File: src/rtl/pong_pkg.sv
// ---------------------------------------------------------------------------
// pong_pkg
//   Shared definitions for the pong paddle input path.
//   - Gray-code state constants for a quadrature encoder, as {A,B}.
//   - Step encoding produced by the quadrature decoder.
//   - gray_step(): classifies one transition between two {A,B} states.
//   - clog2(): width helper for the debounce counters.
// ---------------------------------------------------------------------------
package pong_pkg;

    // Quadrature states as {A,B}; forward rotation visits them in this order.
    localparam logic [1:0] QS_00 = 2'b00;
    localparam logic [1:0] QS_01 = 2'b01;
    localparam logic [1:0] QS_11 = 2'b11;
    localparam logic [1:0] QS_10 = 2'b10;

    // STEP_ILL marks a double-bit transition, where the direction is unknowable.
    typedef enum logic [1:0] {
        STEP_NONE = 2'b00,
        STEP_UP   = 2'b01,
        STEP_DN   = 2'b10,
        STEP_ILL  = 2'b11
    } step_t;

    // Number of bits needed to hold the values 0 .. value-1 (0 for value <= 1).
    function automatic int clog2(input int value);
        int result;
        result = 0;
        for (int i = 0; i < 31; i++) begin
            if ((1 << i) < value) result = i + 1;
        end
        return result;
    endfunction

    // Full (x4) decode of a single transition prev -> cur.
    function automatic step_t gray_step(input logic [1:0] prev, input logic [1:0] cur);
        step_t result;
        if (prev == cur) begin
            result = STEP_NONE;
        end else if ((prev ^ cur) == 2'b11) begin
            result = STEP_ILL;
        end else begin
            case ({prev, cur})
                {QS_00, QS_01},
                {QS_01, QS_11},
                {QS_11, QS_10},
                {QS_10, QS_00}: result = STEP_UP;
                default:        result = STEP_DN;
            endcase
        end
        return result;
    endfunction

endpackage

File: src/rtl/quad_channel.sv
// ---------------------------------------------------------------------------
// quad_channel
//   One quadrature encoder: 2-FF synchroniser, per-bit debounce filter,
//   registered Gray-code decoder and saturating paddle-position counter.
//
//   Build option: define QDEC_X4_EN to count every legal Gray transition;
//   otherwise only entries into state 00 count (10->00 = +1, 01->00 = -1).
//
//   Ports
//     clk32mhz  in   clock
//     reset     in   asynchronous, active-low
//     enc_a     in   encoder phase A (asynchronous pin)
//     enc_b     in   encoder phase B (asynchronous pin)
//     clear     in   synchronous recentre of pos and clear of err
//     pos       out  paddle position, POS_MIN..POS_MAX
//     moved     out  1-cycle pulse when pos changes value
//     dir       out  direction of last accepted step (1 = up)
//     err       out  sticky illegal-transition flag
// ---------------------------------------------------------------------------
module quad_channel
    import pong_pkg::*;
#(
    parameter int POS_W           = 5,
    parameter int POS_MIN         = 0,
    parameter int POS_MAX         = 28,
    parameter int POS_RESET       = 14,
    parameter int DEBOUNCE_CYCLES = 1024
) (
    input  logic             clk32mhz,
    input  logic             reset,
    input  logic             enc_a,
    input  logic             enc_b,
    input  logic             clear,
    output logic [POS_W-1:0] pos,
    output logic             moved,
    output logic             dir,
    output logic             err
);

    localparam int               CNT_W    = (clog2(DEBOUNCE_CYCLES) < 1) ? 1 : clog2(DEBOUNCE_CYCLES);
    localparam logic [CNT_W-1:0] CNT_LAST = CNT_W'(DEBOUNCE_CYCLES - 1);
    localparam logic [POS_W-1:0] MIN_P    = POS_W'(POS_MIN);
    localparam logic [POS_W-1:0] MAX_P    = POS_W'(POS_MAX);
    localparam logic [POS_W-1:0] RESET_P  = POS_W'(POS_RESET);

    // Bit 1 carries phase A, bit 0 phase B throughout, matching QS_* constants.
    logic [1:0]            sync1_q,  sync1_d;
    logic [1:0]            sync2_q,  sync2_d;
    logic [1:0]            stable_q, stable_d;
    logic [1:0][CNT_W-1:0] cnt_q,    cnt_d;
    logic [1:0]            state_q,  state_d;
    logic [POS_W-1:0]      pos_q,    pos_d;
    logic                  moved_q,  moved_d;
    logic                  dir_q,    dir_d;
    logic                  err_q,    err_d;

    step_t raw_step;
    step_t step;

    always_comb begin
        // NOTE: every variable gets a default before any branch so no latch is inferred.
        sync1_d  = {enc_a, enc_b};
        sync2_d  = sync1_q;
        stable_d = stable_q;
        cnt_d    = '0;

        // Debounce: any bounce back to the stable level restarts the count.
        for (int i = 0; i < 2; i++) begin
            if (sync2_q[i] != stable_q[i]) begin
                if (cnt_q[i] == CNT_LAST) begin
                    stable_d[i] = sync2_q[i];
                end else begin
                    cnt_d[i] = cnt_q[i] + 1'b1;
                end
            end
        end

        // Decode compares the debounced level with the last decoded state, so
        // a change in stable_q produces exactly one step one edge later.
        raw_step = gray_step(state_q, stable_q);
`ifdef QDEC_X4_EN
        step = raw_step;
`else
        // x1: gray_step already yields UP for 10->00 and DN for 01->00.
        if (raw_step == STEP_ILL || stable_q == QS_00) begin
            step = raw_step;
        end else begin
            step = STEP_NONE;
        end
`endif

        state_d = stable_q;
        pos_d   = pos_q;
        moved_d = 1'b0;
        dir_d   = dir_q;
        err_d   = err_q;

        case (step)
            STEP_UP: begin
                dir_d = 1'b1;
                if (pos_q < MAX_P) begin
                    pos_d   = pos_q + 1'b1;
                    moved_d = 1'b1;
                end
            end
            STEP_DN: begin
                dir_d = 1'b0;
                if (pos_q > MIN_P) begin
                    pos_d   = pos_q - 1'b1;
                    moved_d = 1'b1;
                end
            end
            STEP_ILL: err_d = 1'b1;
            default:  ;
        endcase

        // Clear drops any step landing this cycle; decoder state still tracks
        // the input so nothing spurious is counted once clear drops.
        if (clear) begin
            pos_d   = RESET_P;
            moved_d = 1'b0;
            dir_d   = dir_q;
            err_d   = 1'b0;
        end
    end

    // NOTE: sequential state uses non-blocking assignments so every flop samples pre-edge values.
    always_ff @(posedge clk32mhz or negedge reset) begin
        if (!reset) begin
            sync1_q  <= QS_00;
            sync2_q  <= QS_00;
            stable_q <= QS_00;
            cnt_q    <= '0;
            state_q  <= QS_00;
            pos_q    <= RESET_P;
            moved_q  <= 1'b0;
            dir_q    <= 1'b0;
            err_q    <= 1'b0;
        end else begin
            sync1_q  <= sync1_d;
            sync2_q  <= sync2_d;
            stable_q <= stable_d;
            cnt_q    <= cnt_d;
            state_q  <= state_d;
            pos_q    <= pos_d;
            moved_q  <= moved_d;
            dir_q    <= dir_d;
            err_q    <= err_d;
        end
    end

    assign pos   = pos_q;
    assign moved = moved_q;
    assign dir   = dir_q;
    assign err   = err_q;

endmodule

File: src/rtl/quad_paddle_input.sv
// ---------------------------------------------------------------------------
// quad_paddle_input
//   N-channel quadrature-encoder front end for pong paddle control. Each
//   channel is an independent quad_channel; this level only packs/unpacks the
//   buses and fans out clear.
//
//   Build option: QDEC_X4_EN (x4 counting when defined, x1 otherwise).
//
//   Ports
//     clk32mhz  in   1                31.5 MHz pixel clock
//     reset     in   1                asynchronous, active-low
//     enc_a     in   CHANNELS         encoder phase A pins
//     enc_b     in   CHANNELS         encoder phase B pins
//     clear     in   1                recentre all positions, clear all err
//     pos       out  CHANNELS*POS_W   channel i at [i*POS_W +: POS_W]
//     moved     out  CHANNELS         1-cycle pulse when pos[i] changes
//     dir       out  CHANNELS         last accepted step direction, 1 = up
//     err       out  CHANNELS         sticky illegal-transition flag
// ---------------------------------------------------------------------------
module quad_paddle_input #(
    parameter int CHANNELS        = 2,
    parameter int POS_W           = 5,
    parameter int POS_MIN         = 0,
    parameter int POS_MAX         = 28,
    parameter int POS_RESET       = 14,
    parameter int DEBOUNCE_CYCLES = 1024
) (
    input  logic                      clk32mhz,
    input  logic                      reset,
    input  logic [CHANNELS-1:0]       enc_a,
    input  logic [CHANNELS-1:0]       enc_b,
    input  logic                      clear,
    output logic [CHANNELS*POS_W-1:0] pos,
    output logic [CHANNELS-1:0]       moved,
    output logic [CHANNELS-1:0]       dir,
    output logic [CHANNELS-1:0]       err
);

    for (genvar g = 0; g < CHANNELS; g++) begin : g_chan
        quad_channel #(
            .POS_W           (POS_W),
            .POS_MIN         (POS_MIN),
            .POS_MAX         (POS_MAX),
            .POS_RESET       (POS_RESET),
            .DEBOUNCE_CYCLES (DEBOUNCE_CYCLES)
        ) u_chan (
            .clk32mhz (clk32mhz),
            .reset    (reset),
            .enc_a    (enc_a[g]),
            .enc_b    (enc_b[g]),
            .clear    (clear),
            .pos      (pos[g*POS_W +: POS_W]),
            .moved    (moved[g]),
            .dir      (dir[g]),
            .err      (err[g])
        );
    end

endmodule
File: config.mk
export PLATFORM = ihp-sg13g2
export DESIGN_NAME = quad_paddle_input
export DESIGN_NICKNAME = d
export VERILOG_FILES = /design/src/rtl/pong_pkg.sv /design/src/rtl/quad_channel.sv /design/src/rtl/quad_paddle_input.sv
export SDC_FILE = /design/constraint.sdc
export NUM_CORES = 1
export LEC_CHECK = 0
export ABC_AREA = 1
export BUFFER_PORTS_ARGS = -buffer_cell sg13g2_buf_2
export CORE_ASPECT_RATIO = 1.25
export CORE_MARGIN = 24
export CORE_UTILIZATION = 63
export DETAILED_ROUTE_END_ITERATION = 8
export PLACE_DENSITY = 0.89
export SYNTH_ARGS = -nofsm -noshare
export SYNTH_HDL_FRONTEND = slang
export SYNTH_SLANG_ARGS = --single-unit
export TNS_END_PERCENT = 100
File: constraint.sdc
create_clock -name clk32mhz -period 2 [get_ports clk32mhz]
set_input_delay 0.1 -clock clk32mhz [delete_from_list [all_inputs] [get_ports clk32mhz]]
set_output_delay 0.1 -clock clk32mhz [all_outputs]
set_load 0.005 [all_outputs]
== Word level (Yosys, flattened, before mapping) ==
Index checks and enable logic that the tools add are counted.
Word-level totals
  bits in registers: 72
Cells by class
  add/sub/neg operators: 8
  order comparisons: 4
  equality and inequality tests: 32
  mux-type cells: 38
  bitwise logic cells: 3
  reductions and logical operators: 20
Operator list (count)
  $mux W10: 8
  $add A10 B1 Y10 const B: 4
  $eq A10 B10 Y1 const B: 4
  $mux W5: 6
  $pmux W5 S2: 2
  $eq A2 B2 Y1 const B: 8
  $eq A4 B4 Y1 const B: 4
  $mux W2: 8
  $ne A3 B2 Y1 const B: 4
  $reduce_and A2 Y1: 6
  $add A5 B1 Y5 const B: 2
  $gt A5 B1 Y1 const B: 2
  $lt A5 B5 Y1 const B: 2
  $mux W1: 10
  $sub A5 B1 Y5 const B: 2
  $eq A4 B1 Y1 const B: 2
  $eq A4 B3 Y1 const B: 2
  $pmux W1 S2: 4
  $reduce_bool A2 Y1: 4
  $reduce_or A4 Y1: 2
  $reduce_and A3 Y1: 2
  $reduce_bool A3 Y1: 2
  $eq A2 B1 Y1 const B: 2
  $eq A2 B2 Y1: 2
  5 further kinds: 11

== Depth between registers and ports, before layout ==
Gate-level depths: netlist (run 1).
  depth in word-level cells: 11
  mapped depth: 11
  depth with buffers taken out: 11

== Modules after synthesis ==
From an unflattened synthesis (run 1), not the netlist that was laid out.
Second synthesis, totals
  cell total of the unflattened synthesis: 354
  area total of the unflattened synthesis: 5896.8 µm²
By module, submodules not included
  quad_channel at g_chan[0].u_chan: times used 1, cells each 182, area an instance 2982.8 µm²
  quad_channel at g_chan[1].u_chan: times used 1, cells each 172, area an instance 2913.9 µm²

== Worst setup path after synthesis (run 1) ==
OpenSTA, ideal clock, no wires.
  path type: flip-flop to flip-flop
  start: register g_chan[0].u_chan.cnt_q[0] (netlist bit)
  end: register g_chan[0].u_chan.stable_q[0]
  data arrival time: 844 ps
  slack: 1030 ps
  stages on the path, launching flop included: 11
  buffers on the path: 0
  cell sequence: dfrbpq_1 nand3_1 nor2b_2 nand2_2 nor2b_2 nand2_2 nor2b_2 nand2_2 nor2b_2 nand2_1 o21ai_1
On the way
  word-level cells in the longest chain between the ends: 2
RTL lines
  start: declaration: line quad_channel.sv:50  | logic [1:0][CNT_W-1:0] cnt_q, cnt_d;
  start signal: assignment: line quad_channel.sv:143  | cnt_q <= cnt_d;
  $eq A10 B10 Y1: line quad_channel.sv:70  | if (cnt_q[i] == CNT_LAST) begin
  $reduce_and A2 Y1 (no line)
  end signal: assignment: line quad_channel.sv:142  | stable_q <= stable_d;
  end: declaration: line quad_channel.sv:49  | logic [1:0] stable_q, stable_d;
Every way passes these cells.
A chain may end at the register's enable or synchronous reset.

== Worst setup path in the final report (run 1) ==
  start: register g_chan[0].u_chan.state_q[0]
  end: register g_chan[0].u_chan.pos_q[2]
On the way
  word-level cells in the longest chain between the ends: 11
  elaborated cells on any way between the ends: 22
RTL lines
  start: declaration: line quad_channel.sv:51  | logic [1:0] state_q, state_d;
  start signal: assignment: line quad_channel.sv:144  | state_q <= state_d;
  $eq A4 B1 Y1, or another cell as far along: line pong_pkg.sv:43  | case ({prev, cur})
  $reduce_or A4 Y1: line pong_pkg.sv:43
  $mux W2: line pong_pkg.sv:43
  $mux W2: line pong_pkg.sv:40  | end else if ((prev ^ cur) == 2'b11) begin
  $mux W2 (*): line pong_pkg.sv:38  | if (prev == cur) begin
  $eq A2 B2 Y1: line quad_channel.sv:85  | if (raw_step == STEP_ILL || stable_q == QS_00) begin
  $logic_or A1 B1 Y1: line quad_channel.sv:85
  $mux W2 (*): line quad_channel.sv:85
  $eq A2 B2 Y1 or $eq A2 B1 Y1 (tied branches): line quad_channel.sv:98  | case (step)
  $ne A3 B2 Y1 (no line), or another cell as far along
  $reduce_and A3 Y1 (no line) or $mux W5 (tied branches)
  end signal: assignment: line quad_channel.sv:145  | pos_q <= pos_d;
  end: declaration: line quad_channel.sv:52  | logic [POS_W-1:0] pos_q, pos_d;
Mark *: on every way between the ends. The rest lies on a longest branch, timed or not.

==> results of run 1 <==
==> flip-flops by register name, indices dropped and copies added (netlist names) <==
name / count
g_chan.u_chan.state_q: 4
g_chan.u_chan.err: 2
g_chan.u_chan.cnt_q: 40
g_chan.u_chan.dir: 2
g_chan.u_chan.pos: 10
g_chan.u_chan.sync1_q: 4
g_chan.u_chan.moved: 2
g_chan.u_chan.sync2_q: 4
g_chan.u_chan.stable_q: 4
==> logic make-up after synthesis <==
logic type | Yosys count | share of synthesized area (%)
and+or+nand+nor | 193 | 29.10
DFF | 72 | 59.93
buffers and inverters | 50 | 4.932
AOI/OAI and AO/OA | 23 | 3.575
xor gates and xnor gates | 10 | 2.466
==> routing by layer <==
metal / up-vias / wire length (microns)
Metal5: - / 0
Metal4: 0 / 151
Metal3: 38 / 3415
Metal2: 1056 / 4897
Metal1: 1291 / -
==> synthesized netlist by cell type <==
cell,number
a21oi_1,11
a22oi_1,1
and2_2,1
buf_1,6
dfrbpq_1,72
inv_1,42
inv_2,1
inv_4,1
nand2_1,36
nand2_2,16
nand2b_1,6
nand3_1,19
nand3b_1,1
nand4_1,2
nor2_1,51
nor2_2,4
nor2b_1,2
nor2b_2,17
nor3_1,37
nor4_2,1
o21ai_1,11
xnor2_1,8
xor2_1,2
==> worst reg2reg max path, delay by kind of cell, from the launching register on <==
family | cells | stage delay (ns)
buf+inv | 1 | 0.04
flops | 1 | 0.21
simple gates | 8 | 0.76
compound gates | 1 | 0.05
==> through the flow <==
stage	power, mW	cell area, sq um	worst slack [ns]
final	3.034	6692	0.8139
after global routing	3.119	6692	0.6848
after CTS	3.050	6692	0.8197
after detailed placement	2.058	6158	0.8373
after global placement	2.054	6158	0.8974
after floorplan	2.019	5886	1.030
==> worst paths after layout <==
check / startpoint / endpoint / cells past startpoint
setup / recovery: g_chan[0].u_chan.state_q[0]$_DFF_PN0_ / g_chan[0].u_chan.pos[2]$_DFFE_PN1P_ / 10
hold / removal: g_chan[0].u_chan.sync1_q[0]$_DFF_PN0_ / g_chan[0].u_chan.sync2_q[0]$_DFF_PN0_ / 0
setup reg to reg: g_chan[0].u_chan.state_q[0]$_DFF_PN0_ / g_chan[0].u_chan.pos[2]$_DFFE_PN1P_ / 10
hold reg to reg: g_chan[0].u_chan.sync1_q[0]$_DFF_PN0_ / g_chan[0].u_chan.sync2_q[0]$_DFF_PN0_ / 0
max in group asynchronous: reset / g_chan[0].u_chan.state_q[1]$_DFF_PN0_ / 4
min in group asynchronous: reset / g_chan[1].u_chan.err$_DFFE_PN0P_ / 2
==> final cells by class <==
cell class / instances / area, sq um / share of cell area, %
inverters: 44 / 246.8 / 3.688
multi-input cells: 226 / 2068 / 30.91
flip-flops and latches: 72 / 3527 / 52.71
clock inverters: 8 / 43.55 / 0.6508
repair buffers: 44 / 413.7 / 6.182
clock buffers: 17 / 391.9 / 5.857
==> timing repair <==
| item | CTS | global route |
|---|---|---|
| hold buffers | 6 | 0 |
| endpoints found under the hold margin | 8 | 0 |
| setup buffers | 0 | 0 |
==> report_power, final <==
part           internal [mW]  switching, mW
Clock                  0.614          0.374
Combinational         0.0255         0.0425
Sequential              1.97         0.0112
==> load_flow_metrics.sql, run 1 <==
INSERT INTO impl_metrics (metric_group, metric, value, unit) VALUES
('pwr', 'power.density_cell_area', '453.4', 'nW/um^2'),
('critical_path', 'cp_data_required_time', '2.20', 'ns'),
('route', 'route.detailed.drc', '0', ''),
('route', 'initialDrtViolationCount', '143', ''),
('die', 'initial_core_utilization', '66.75', '%'),
('timing', 'relSlewSlack', '90.93', '%'),
('route', 'totalWireLength', '8464', 'microns'),
('finish', 'final_net_count', '412', ''),
('cts', 'htree_num_levels', '4', ''),
('global_routing', 'grt_pass1_vias', '2418', ''),
('timing', 'finalSetupViolCount', '0', ''),
('global_routing', 'grtUsageTotal', '6.095', '%'),
('timing', 'hold_ws', '0.1940', 'ns'),
('global_routing', 'gr-max-usage-layer', 'Metal2', ''),
('critical_path', 'timing.critical_path.fanout_max', '7', ''),
('critical_path', 'cp_slowest_cell', 'dfrbpq_1', ''),
('critical_path', 'cp.arrival', '1.39', 'ns'),
('die', 'design.portCount', '23', ''),
('route', 'via_count', '2385', ''),
('timing', 'fanout_violations', '1', ''),
('finish', 'post_layout_instance_count_excluding_filler_cells', '411', ''),
('hold_path', 'hold_class', 'reg -> reg', ''),
('die', 'die_h', '156.1', 'microns'),
('route', 'dr.pass1.iters', '4', ''),
('timing', 'final_hold_viol_count', '0', ''),
('critical_path', 'worst-r2r-setup-slack', '0.81', 'ns'),
('status', 'status', 'finished, violations left', ''),
('die', 'die_extent_in_x', '134.5', 'microns'),
('global_routing', 'wire_length_of_the_first_global_routing_pass', '14310', 'microns'),
('yosys', 'seq_area_frac_synth', '59.93', '%'),
('critical_path', 'path_cells', 'inv_4, nor2_2, nand2_2, nand3_1, nor2_1, nor2b_2, nand2_2, nor2_2, nand3_1, o21ai_1', ''),
('cts', 'number_of_buffers_inserted_during_clock_tree_synthesis', '17', ''),
('finish', 'antenna_cells', '0', ''),
('yosys', 'synthDistinctLibCells', '23', ''),
('cts', 'number_of_buffers_on_the_longest_clock_path', '2', ''),
('finish', 'area_growth_syn_to_layout', '13.69', '%'),
('cts', 'cts_tree', 'built', ''),
('global_routing', 'grt_start_max_net_pins', '17', ''),
('pwr', 'ir_worst_vdd', '5.356', 'mV'),
('critical_path', 'critPathCaptureType', 'register', ''),
('timing', 'max_slew.worst_pin.slew', '0.2273', 'ns'),
('route', 'vias_per_cell', '5.803', ''),
('yosys', 'synthesis.area_per_instance', '16.91', 'sq um'),
('cts', 'gates_resized_cts_repair', '0', ''),
('finish', 'fillers', '358', ''),
('global_routing', 'antenna_found_initial', '0', ''),
('placed_design', 'dp_cells', '380', ''),
('placed_design', 'globalplace.congestion', '0.4891', ''),
('global_routing', 'grt.overflow.total', '0', ''),
('yosys', 'netlist_instances', '348', ''),
('global_routing', 'grtUsagemetal4', '0', '%'),
('placed_design', 'port_buffers', '22', ''),
('global_routing', 'groute.layer.metal3.usage', '9.113', '%'),
('timing', 'rsz0062_at_grt', 'no', ''),
('yosys', 'synth.top_cells.by_area', 'dfrbpq_1 60%, nor2_1 6.3%, nor3_1 5.7%', ''),
('finish', 'commonest_non_fill_non_tap_cell_in_the_layout', 'dfrbpq_1', ''),
('yosys', 'syn-cell-area', '5886', 'sq um'),
('yosys', 'synth.net_count', '355', ''),
('finish', 'layout.core_utilization', '75.88', '%'),
('cts', 'clk-insertion-delay-late', '0.34', 'ns'),
('timing', 'finalCritPeriodShare', '59.31', '%'),
('cts', 'clkSinkCount', '72', ''),
('timing', 'final_report_max_slew_violation_count', '0', ''),
('route', 'wl_per_cell', '20.59', 'microns'),
('timing', 'final.setup_skew', '0.005692', 'ns'),
('die', 'floorplan.die_area', '20980', 'sq um'),
('critical_path', 'cp-start-kind', 'register', ''),
('status', 'failed_checks', 'max-fanout violations', ''),
('yosys', 'synth.largest_area_cell', 'dfrbpq_1', ''),
('die', 'tapcell.inserted', '0', ''),
('critical_path', 'worstSetupPathType', 'reg -> reg', '');
Power figures use the tool's default switching activity.
==> run 2: changes to the inputs <==
- CORE_UTILIZATION: 63 -> 53
- PLACE_DENSITY: 0.89 -> 0.8
- clock period: 2 -> 1 ns (I/O delays scaled with it)
==> run 2 against run 1 <==
  * The run ends with max-fanout violations, negative setup slack unresolved
  * Core utilization decreased by 3.9 points
  * Largest cell class unchanged
  * Clock-buffer cell count stayed put
  * Hold slack worse by 0.016 ns
  * Maximum frequency is 8.6% higher
  * Total power up 100%
  * Clock skew down 0.0025 ns
  * Sequential power rose by 99%
  * Global-route usage shrank 0.36 points
  * Die area grew 12%
  * Via count rose by 15%
  * Clock power increased by 100%
==> load_flow_metrics.sql, run 2 (synthesis results as in run 1) <==
INSERT INTO impl_metrics (metric_group, metric, value, unit) VALUES
('global_routing', 'wire_length_of_the_first_global_routing_pass', '15490', 'microns'),
('die', 'rows', '30', ''),
('status', 'failed_checks', 'max-fanout violations, negative setup slack', ''),
('critical_path', 'worst-r2r-setup-slack', '-0.09', 'ns'),
('die', 'floorplan.die_area', '23590', 'sq um'),
('route', 'wl_per_cell', '19.41', 'microns'),
('placed_design', 'port_buffers', '22', ''),
('die', 'die_h', '165.8', 'microns'),
('cts', 'htree_num_levels', '4', ''),
('critical_path', 'path_cells', 'inv_4, nor2_2, nand2_2, nand3_1, nor2_1, nor2b_2, nand2_2, nor2_2, nand3_1, o21ai_1', ''),
('finish', 'antenna_cells', '0', ''),
('finish', 'final_net_count', '507', ''),
('route', 'vias_per_cell', '5.421', ''),
('timing', 'fanout_violations', '1', ''),
('critical_path', 'first_element_of_the_critical_path', 'g_chan[0].u_chan.state_q[0]$_DFF_PN0_', ''),
('timing', 'max_slew.worst_pin.slew', '0.1927', 'ns'),
('route', 'totalWireLength', '9820', 'microns'),
('route', 'route.antenna.remaining_nets', '0', ''),
('timing', 'relSlewSlack', '92.32', '%'),
('cts', 'cts_tree', 'built', ''),
('timing', 'final.setup_skew', '0.003200', 'ns'),
('global_routing', 'grt_pass1_vias', '2587', ''),
('global_routing', 'antenna_found_initial', '0', ''),
('cts', 'clk-insertion-delay-late', '0.33', 'ns'),
('hold_path', 'hold_class', 'in -> reg', ''),
('pwr', 'p_int', '5.237', 'mW'),
('die', 'design.portCount', '23', ''),
('timing', 'finalCritPeriodShare', '109.2', '%'),
('timing', 'layout_setup_ws', '-0.09237', 'ns'),
('finish', 'fillers', '491', ''),
('finish', 'largest_register', 'g_chan.u_chan.cnt_q', ''),
('cts', 'worst_setup_hold_path_clk_slew', '0.03', 'ns'),
('timing', 'timing.fmax', '0.9154', 'GHz'),
('route', 'via_count', '2743', ''),
('timing', 'fin_crit', '1.092', 'ns'),
('pwr', 'power.density_cell_area', '796.9', 'nW/um^2'),
('placed_design', 'globalplace.congestion', '0.4712', ''),
('die', 'die_extent_in_x', '142.3', 'microns'),
('pwr', 'comb_power_share', '2.8', '%'),
('cts', 'number_of_buffers_on_the_longest_clock_path', '2', ''),
('timing', 'final_hold_viol_count', '0', ''),
('critical_path', 'cp_slowest_cell', 'dfrbpq_2', ''),
('die', 'tapcell.inserted', '0', ''),
('critical_path', 'crit_path_end', 'g_chan[0].u_chan.pos[2]$_DFFE_PN1P_', ''),
('finish', 'drive_above_1_share', '31.82', '%'),
('finish', 'flip_flop_count_of_the_largest_register_after_layout', '40', ''),
('critical_path', 'timing.critical_path.fanout_max', '6', ''),
('pwr', 'power.static_leakage', '235.1', 'nW'),
('timing', 'final_report_max_slew_violation_count', '0', ''),
('cts', 'clkSinkCount', '72', ''),
('flow_run', 'max_cap_viol_count', '0', ''),
('critical_path', 'critical-path-top-delay-family', 'simple AND/OR/NAND/NOR gates', ''),
('critical_path', 'cp_data_required_time', '1.21', 'ns'),
('finish', 'commonest_non_fill_non_tap_cell_in_the_layout', 'buf_1', ''),
('pwr', 'sequential_group_share_of_total_power', '64.6', '%'),
('finish', 'area_growth_syn_to_layout', '30.43', '%'),
('timing', 'finalSetupViolCount', '16', ''),
('die', 'core_region_area', '10670', 'sq um'),
('cts', 'clockRootBuffer', 'buf_4', ''),
('finish', 'layout.cells.most_common_list', '96 x buf_1, 61 x dfrbpq_1, 38 x nor2_1', ''),
('critical_path', 'critPathMaxStageDelay', '0.20', 'ns'),
('pwr', 'p_total', '6.117', 'mW'),
('critical_path', 'worst-r2r-cell-count', '10', ''),
('global_routing', 'grt_start_max_net_pins', '17', ''),
('route', 'initialDrtViolationCount', '113', ''),
('critical_path', 'worstSetupPathType', 'reg -> reg', ''),
('status', 'status', 'finished, violations left', ''),
('critical_path', 'total_stage_count_of_the_critical_path', '10', ''),
('critical_path', 'regToRegStartpoint', 'g_chan[0].u_chan.state_q[0]$_DFF_PN0_', ''),
('die', 'initial_core_utilization', '55.17', '%'),
('placed_design', 'dp.final_hpwl', '6335', 'microns'),
('finish', 'multi_input_comb_area', '2270', 'sq um'),
('timing', 'rsz0062_at_grt', 'yes', ''),
('critical_path', 'cp.arrival', '1.30', 'ns'),
('critical_path', 'cp-start-kind', 'register', ''),
('pwr', 'switchingPower', '0.8807', 'mW'),
('pwr', 'p_clk_share', '32.5', '%'),
('route', 'route.detailed.drc', '0', ''),
('finish', 'layout.core_utilization', '71.96', '%'),
('route', 'dr.pass1.iters', '4', ''),
('critical_path', 'critical_path_buffers_and_inverters', '1', ''),
('finish', 'area.sequential', '3547', 'sq um'),
('global_routing', 'grt.overflow.total', '0', ''),
('pwr', 'ir_worst_vdd', '9.318', 'mV'),
('pwr', 'power.switching_fraction', '14.40', '%'),
('critical_path', 'rr_endpoint', 'g_chan[0].u_chan.pos[2]$_DFFE_PN1P_', ''),
('global_routing', 'grtUsageTotal', '5.730', '%'),
('critical_path', 'critPathCaptureType', 'register', ''),
('cts', 'number_of_buffers_inserted_during_clock_tree_synthesis', '17', '');
## run 2: changes by cell type in the layout (fill, tap and decap cells not counted), moves of 3 or more
cell and delta:
dfrbpq_2 +11, buf_1 +80, inv_2 +12, dfrbpq_1 -11, nor3_2 +12, a21oi_2 +3
nor2_2 +13, buf_2 +13, nor3_1 -12, nor2_1 -13, inv_1 -13, nand2_1 -13
nand2_2 +13, a21oi_1 -3
## run 2: power groups by stage
| stage | sequential, mW | combinational (mW) | clock [mW] |
|---|---|---|---|
| after floorplan | 3.99 | 0.0483 | 0 |
| after global placement | 3.99 | 0.142 | 0 |
| after detailed placement | 3.99 | 0.147 | 0 |
| after CTS | 3.95 | 0.165 | 2.02 |
| final | 3.95 | 0.173 | 1.99 |
| after global routing | 3.96 | 0.196 | 2.16 |
## run 2: metal layers
metal	GRT usage [%]	vias to the layer above	wire length, microns
Metal5	0	-	0
Metal4	0	0	365
Metal3	7.913	64	3625
Metal2	15.78	1193	5828
Metal1	-	1486	-
## run 2: how the worst min path moves through the flow
| stage | slack (ns) | from | end | cells past startpoint |
|---|---|---|---|---|
| 6_report | 0.18 | enc_b[1] | g_chan[1].u_chan.sync1_q[0]$_DFF_PN0_ | 2 |
| 3_3_place_gp | 0.14 | enc_b[1] | g_chan[1].u_chan.sync1_q[0]$_DFF_PN0_ | 1 |
| 5_1_grt | 0.15 | enc_b[1] | g_chan[1].u_chan.sync1_q[0]$_DFF_PN0_ | 2 |
| 3_5_place_dp | 0.14 | enc_a[1] | g_chan[1].u_chan.sync1_q[1]$_DFF_PN0_ | 1 |
| 2_1_floorplan | 0.08 | enc_b[0] | g_chan[0].u_chan.sync1_q[0]$_DFF_PN0_ | 0 |
| 4_1_cts | 0.16 | enc_a[1] | g_chan[1].u_chan.sync1_q[1]$_DFF_PN0_ | 2 |
## run 2: through the flow
step	hold slack, ns	cell area, sq um	setup WS [ns]	TNS [ns]	cells
floorplan	0.08223	5886	0.02987	0	348
CTS	0.1649	7312	-0.02954	-0.1514	486
finish	0.1781	7677	-0.09237	-0.5843	506
global placement	0.1410	6510	-0.0007924	-0.0007924	424
detailed placement	0.1411	6510	-0.04815	-0.1740	424
global route	0.1494	7677	-0.1613	-2.532	506
## run 2: final cells by class
| class | instances | area share (%) |
|---|---|---|
| Sequential cell | 72 | 46.21 |
| Multi-Input combinational cell | 226 | 29.57 |
| Timing Repair Buffer | 139 | 14.98 |
| Clock buffer | 17 | 5.105 |
| Inverter | 44 | 3.569 |
| Clock inverter | 8 | 0.5672 |
## run 2: what timing repair did
action / in CTS / in global routing
endpoints found under the hold margin: 11 / 0
setup buffers: 31 / 28
pin swaps: 16 / 31
endpoints found under the setup margin: 16 / 30
resized for setup: 12 / 63
hold buffers: 6 / 0
==> run 3: changes to the inputs <==
- ABC_AREA: 1 -> 0
- PLACE_DENSITY: 0.8 -> 0.89
==> run 3 against run 2 <==
  * The flow still finishes with violations (max-fanout violations, negative setup slack)
  * First-iteration DRC count is 0.88% higher
  * Worst setup slack better by 0.051 ns
  * Sequential power hardly changed
  * Global-route usage is 0.17 points higher
  * Register-to-register slack better by 0.05 ns
  * Critical path depth is 4 lower
  * Final area is 8.3% lower
  * Core utilization is 5.3 points lower
  * Clock-buffer cell count is 7 higher
  * Sequential share of layout area is 4.0 points higher
  * Total power is 1.4% higher
  * Critical path type unchanged
  * Critical endpoint is now g_chan[0].u_chan.pos[4]$_DFFE_PN0P_
  * Highest routed layer unchanged
==> load_flow_metrics.sql, run 3 <==
INSERT INTO impl_metrics (metric_group, metric, value, unit) VALUES
('status', 'status', 'finished, violations left', ''),
('status', 'failed_checks', 'max-fanout violations, negative setup slack', ''),
('critical_path', 'worst-r2r-setup-slack', '-0.04', 'ns'),
('cts', 'clkSinkCount', '72', ''),
('yosys', 'synthesis.area_per_instance', '19.52', 'sq um'),
('global_routing', 'antenna_found_initial', '0', ''),
('route', 'route.antenna.remaining_nets', '0', ''),
('finish', 'antenna_cells', '0', ''),
('route', 'metal4RoutedLength', '474', 'microns'),
('die', 'design.portCount', '23', ''),
('timing', 'layout_setup_ws', '-0.04117', 'ns'),
('die', 'floorplan.die_area', '23350', 'sq um'),
('route', 'wirelength_metal2', '5529', 'microns'),
('yosys', 'yosys-top-cells-count', '72 x dfrbpq_1, 60 x nor2_1, 28 x xor2_1, 18 x xnor2_1, 15 x nand3_1', ''),
('die', 'initial_core_utilization', '54.91', '%'),
('route', 'vias_per_cell', '5.843', ''),
('cts', 'number_of_buffers_on_the_longest_clock_path', '2', ''),
('yosys', 'yosys.cell_count.top_type', 'dfrbpq_1', ''),
('timing', 'timing.fmax', '0.9605', 'GHz'),
('timing', 'setup_tns', '-0.2219', 'ns'),
('timing', 'finalCritPeriodShare', '104.1', '%'),
('placed_design', 'port_buffers', '22', ''),
('finish', 'area.sequential', '3536', 'sq um'),
('critical_path', 'worstSetupPathType', 'reg -> reg', ''),
('cts', 'worst_setup_hold_path_clk_slew', '0.03', 'ns'),
('route', 'dr.pass1.iters', '4', ''),
('timing', 'fin_crit', '1.041', 'ns'),
('placed_design', 'placement.setup.worst_slack', '-0.06950', 'ns'),
('die', 'die_extent_in_x', '141.6', 'microns'),
('yosys', 'synth.net_count', '304', ''),
('yosys', 'area_fraction_of_the_dominant_cell_type_after_synthesis', '60.83', '%'),
('finish', 'drive_above_1_share', '18.14', '%'),
('critical_path', 'critPathCaptureType', 'register', ''),
('hold_path', 'hold_class', 'in -> reg', ''),
('finish', 'largest_register', 'g_chan.u_chan.cnt_q', ''),
('timing', 'final.setup_skew', '0.005189', 'ns'),
('cts', 'htree_num_levels', '4', ''),
('yosys', 'yosys_most_used_dff', 'dfrbpq_1', ''),
('pwr', 'p_total', '6.202', 'mW'),
('pwr', 'ir_worst_vdd', '10.16', 'mV'),
('yosys', 'yosys_warnings', '1', ''),
('critical_path', 'cp-start-kind', 'register', ''),
('timing', 'relSlewSlack', '91.40', '%'),
('placed_design', 'dp.final_hpwl', '6660', 'microns'),
('finish', 'multi_input_comb_area', '2201', 'sq um'),
('cts', 'number_of_buffers_inserted_during_clock_tree_synthesis', '17', ''),
('route', 'wl_metal3', '3467', 'microns'),
('pwr', 'power.density_cell_area', '880.8', 'nW/um^2'),
('finish', 'flip_flop_count_of_the_largest_register_after_layout', '40', ''),
('timing', 'final_hold_viol_count', '0', ''),
('route', 'wl_per_cell', '23.21', 'microns'),
('yosys', 'seq_area_frac_synth', '60.83', '%'),
('yosys', 'synthDistinctLibCells', '26', ''),
('global_routing', 'grt.overflow.total', '0', ''),
('global_routing', 'grtUsageTotal', '5.896', '%'),
('cts', 'clockRootBuffer', 'buf_4', ''),
('finish', 'final_net_count', '402', ''),
('timing', 'max_slew.worst_pin.slew', '0.2155', 'ns'),
('timing', 'fanout_violations', '1', ''),
('finish', 'area_growth_syn_to_layout', '21.43', '%'),
('timing', 'finalSetupViolCount', '10', ''),
('finish', 'layout.cells.most_common_list', '67 x dfrbpq_1, 57 x nor2_1, 51 x buf_1', ''),
('pwr', 'power.static_leakage', '260.4', 'nW'),
('die', 'die_h', '164.9', 'microns'),
('route', 'totalWireLength', '9471', 'microns'),
('global_routing', 'grt_start_max_net_pins', '17', ''),
('flow_run', 'max_cap_viol_count', '0', ''),
('route', 'via_count', '2384', ''),
('cts', 'cts_tree', 'built', ''),
('yosys', 'synth_seq_cells', '72', ''),
('global_routing', 'grt_pass1_vias', '2369', ''),
('finish', 'commonest_non_fill_non_tap_cell_in_the_layout', 'dfrbpq_1', ''),
('yosys', 'netlist_instances', '297', ''),
('timing', 'hold_ws', '0.03308', 'ns'),
('route', 'initialDrtViolationCount', '114', ''),
('route', 'route.detailed.drc', '0', ''),
('critical_path', 'cp_data_required_time', '1.21', 'ns'),
('yosys', 'synth.top_cells.by_area', 'dfrbpq_1 61%, nor2_1 7.5%, xor2_1 7.0%', ''),
('die', 'core_region_area', '10560', 'sq um'),
('critical_path', 'timing.critical_path.fanout_max', '4', ''),
('die', 'tapcell.inserted', '0', ''),
('timing', 'rsz0062_at_grt', 'yes', ''),
('cts', 'clk-insertion-delay-late', '0.33', 'ns'),
('timing', 'final_report_max_slew_violation_count', '0', ''),
('critical_path', 'cp.arrival', '1.25', 'ns'),
('placed_design', 'globalplace.congestion', '0.4889', ''),
('finish', 'layout.core_utilization', '66.68', '%'),
('global_routing', 'wire_length_of_the_first_global_routing_pass', '15170', 'microns'),
('finish', 'fillers', '504', ''),
('die', 'rows', '30', ''),
('yosys', 'synth.largest_area_cell', 'dfrbpq_1', ''),
('yosys', 'syn-cell-area', '5799', 'sq um');
[run 3: path summary, 6_finish.rpt]
check / start / end / cells past startpoint
worst min-delay path: clear / g_chan[1].u_chan.pos[1]$_DFFE_PN1P_ / 3
worst min register to register: g_chan[1].u_chan.sync1_q[0]$_DFF_PN0_ / g_chan[1].u_chan.sync2_q[0]$_DFF_PN0_ / 0
worst max-delay path: g_chan[0].u_chan.stable_q[0]$_DFFE_PN0P_ / g_chan[0].u_chan.pos[4]$_DFFE_PN0P_ / 6
min in group asynchronous: reset / g_chan[0].u_chan.sync1_q[0]$_DFF_PN0_ / 2
worst max register to register: g_chan[0].u_chan.stable_q[0]$_DFFE_PN0P_ / g_chan[0].u_chan.pos[4]$_DFFE_PN0P_ / 6
max in group asynchronous: reset / g_chan[1].u_chan.cnt_q[0]$_DFF_PN0_ / 4
[run 3: critical path: stages (launching register included)]
cell      delay [ns]
dfrbpq_2        0.19
or2_2           0.16
nor2_2          0.09
nand4_1         0.19
buf_1           0.13
o21ai_1         0.10
a21oi_1         0.05
[run 3: cells by family after synthesis]
logic type | after synthesis | synth area share, %
compound gates | 27 | 4.377
mux | 7 | 2.222
flops | 72 | 60.83
buf+inv | 20 | 2.159
simple gates | 125 | 18.90
xor+xnor | 46 | 11.51
[run 3: routing by layer]
metal   GRT usage (%)  part of all wire [%]  vias up
Metal4        0.02028                   5.0        0
Metal2          16.90                    58     1053
Metal5              0                     0        -
Metal1              -                     -     1260
Metal3          7.822                    37       71
[run 3: cell type report]
class                           count  share of cell area (%)
Clock buffer                       24                   6.287
Clock inverter                      8                  0.6184
Sequential cell                    72                   50.22
Multi-Input combinational cell    205                   31.25
Timing Repair Buffer               87                   10.69
Inverter                           12                  0.9276
[run 3: timing repair]
item | 4_1_cts | 5_1_grt
hold endpoints to repair | 10 | 0
setup buffers | 2 | 6
setup endpoints to repair | 9 | 14
gates resized for setup | 6 | 13
hold buffers | 6 | 0
gates cloned | 0 | 0
pin swaps | 5 | 10
[run 3: metrics by stage]
step / instance area, sq um / cells
floorplan: 5801 / 297
global placement: 6327 / 362
detailed placement: 6327 / 362
CTS: 6962 / 402
global route: 7042 / 408
finish: 7042 / 408
[run 3: where the power goes]
group	switching, mW	total (mW)	internal (mW)
Combinational	0.0860	0.147	0.0606
Sequential	0.0253	3.97	3.94
Clock	0.781	2.09	1.31
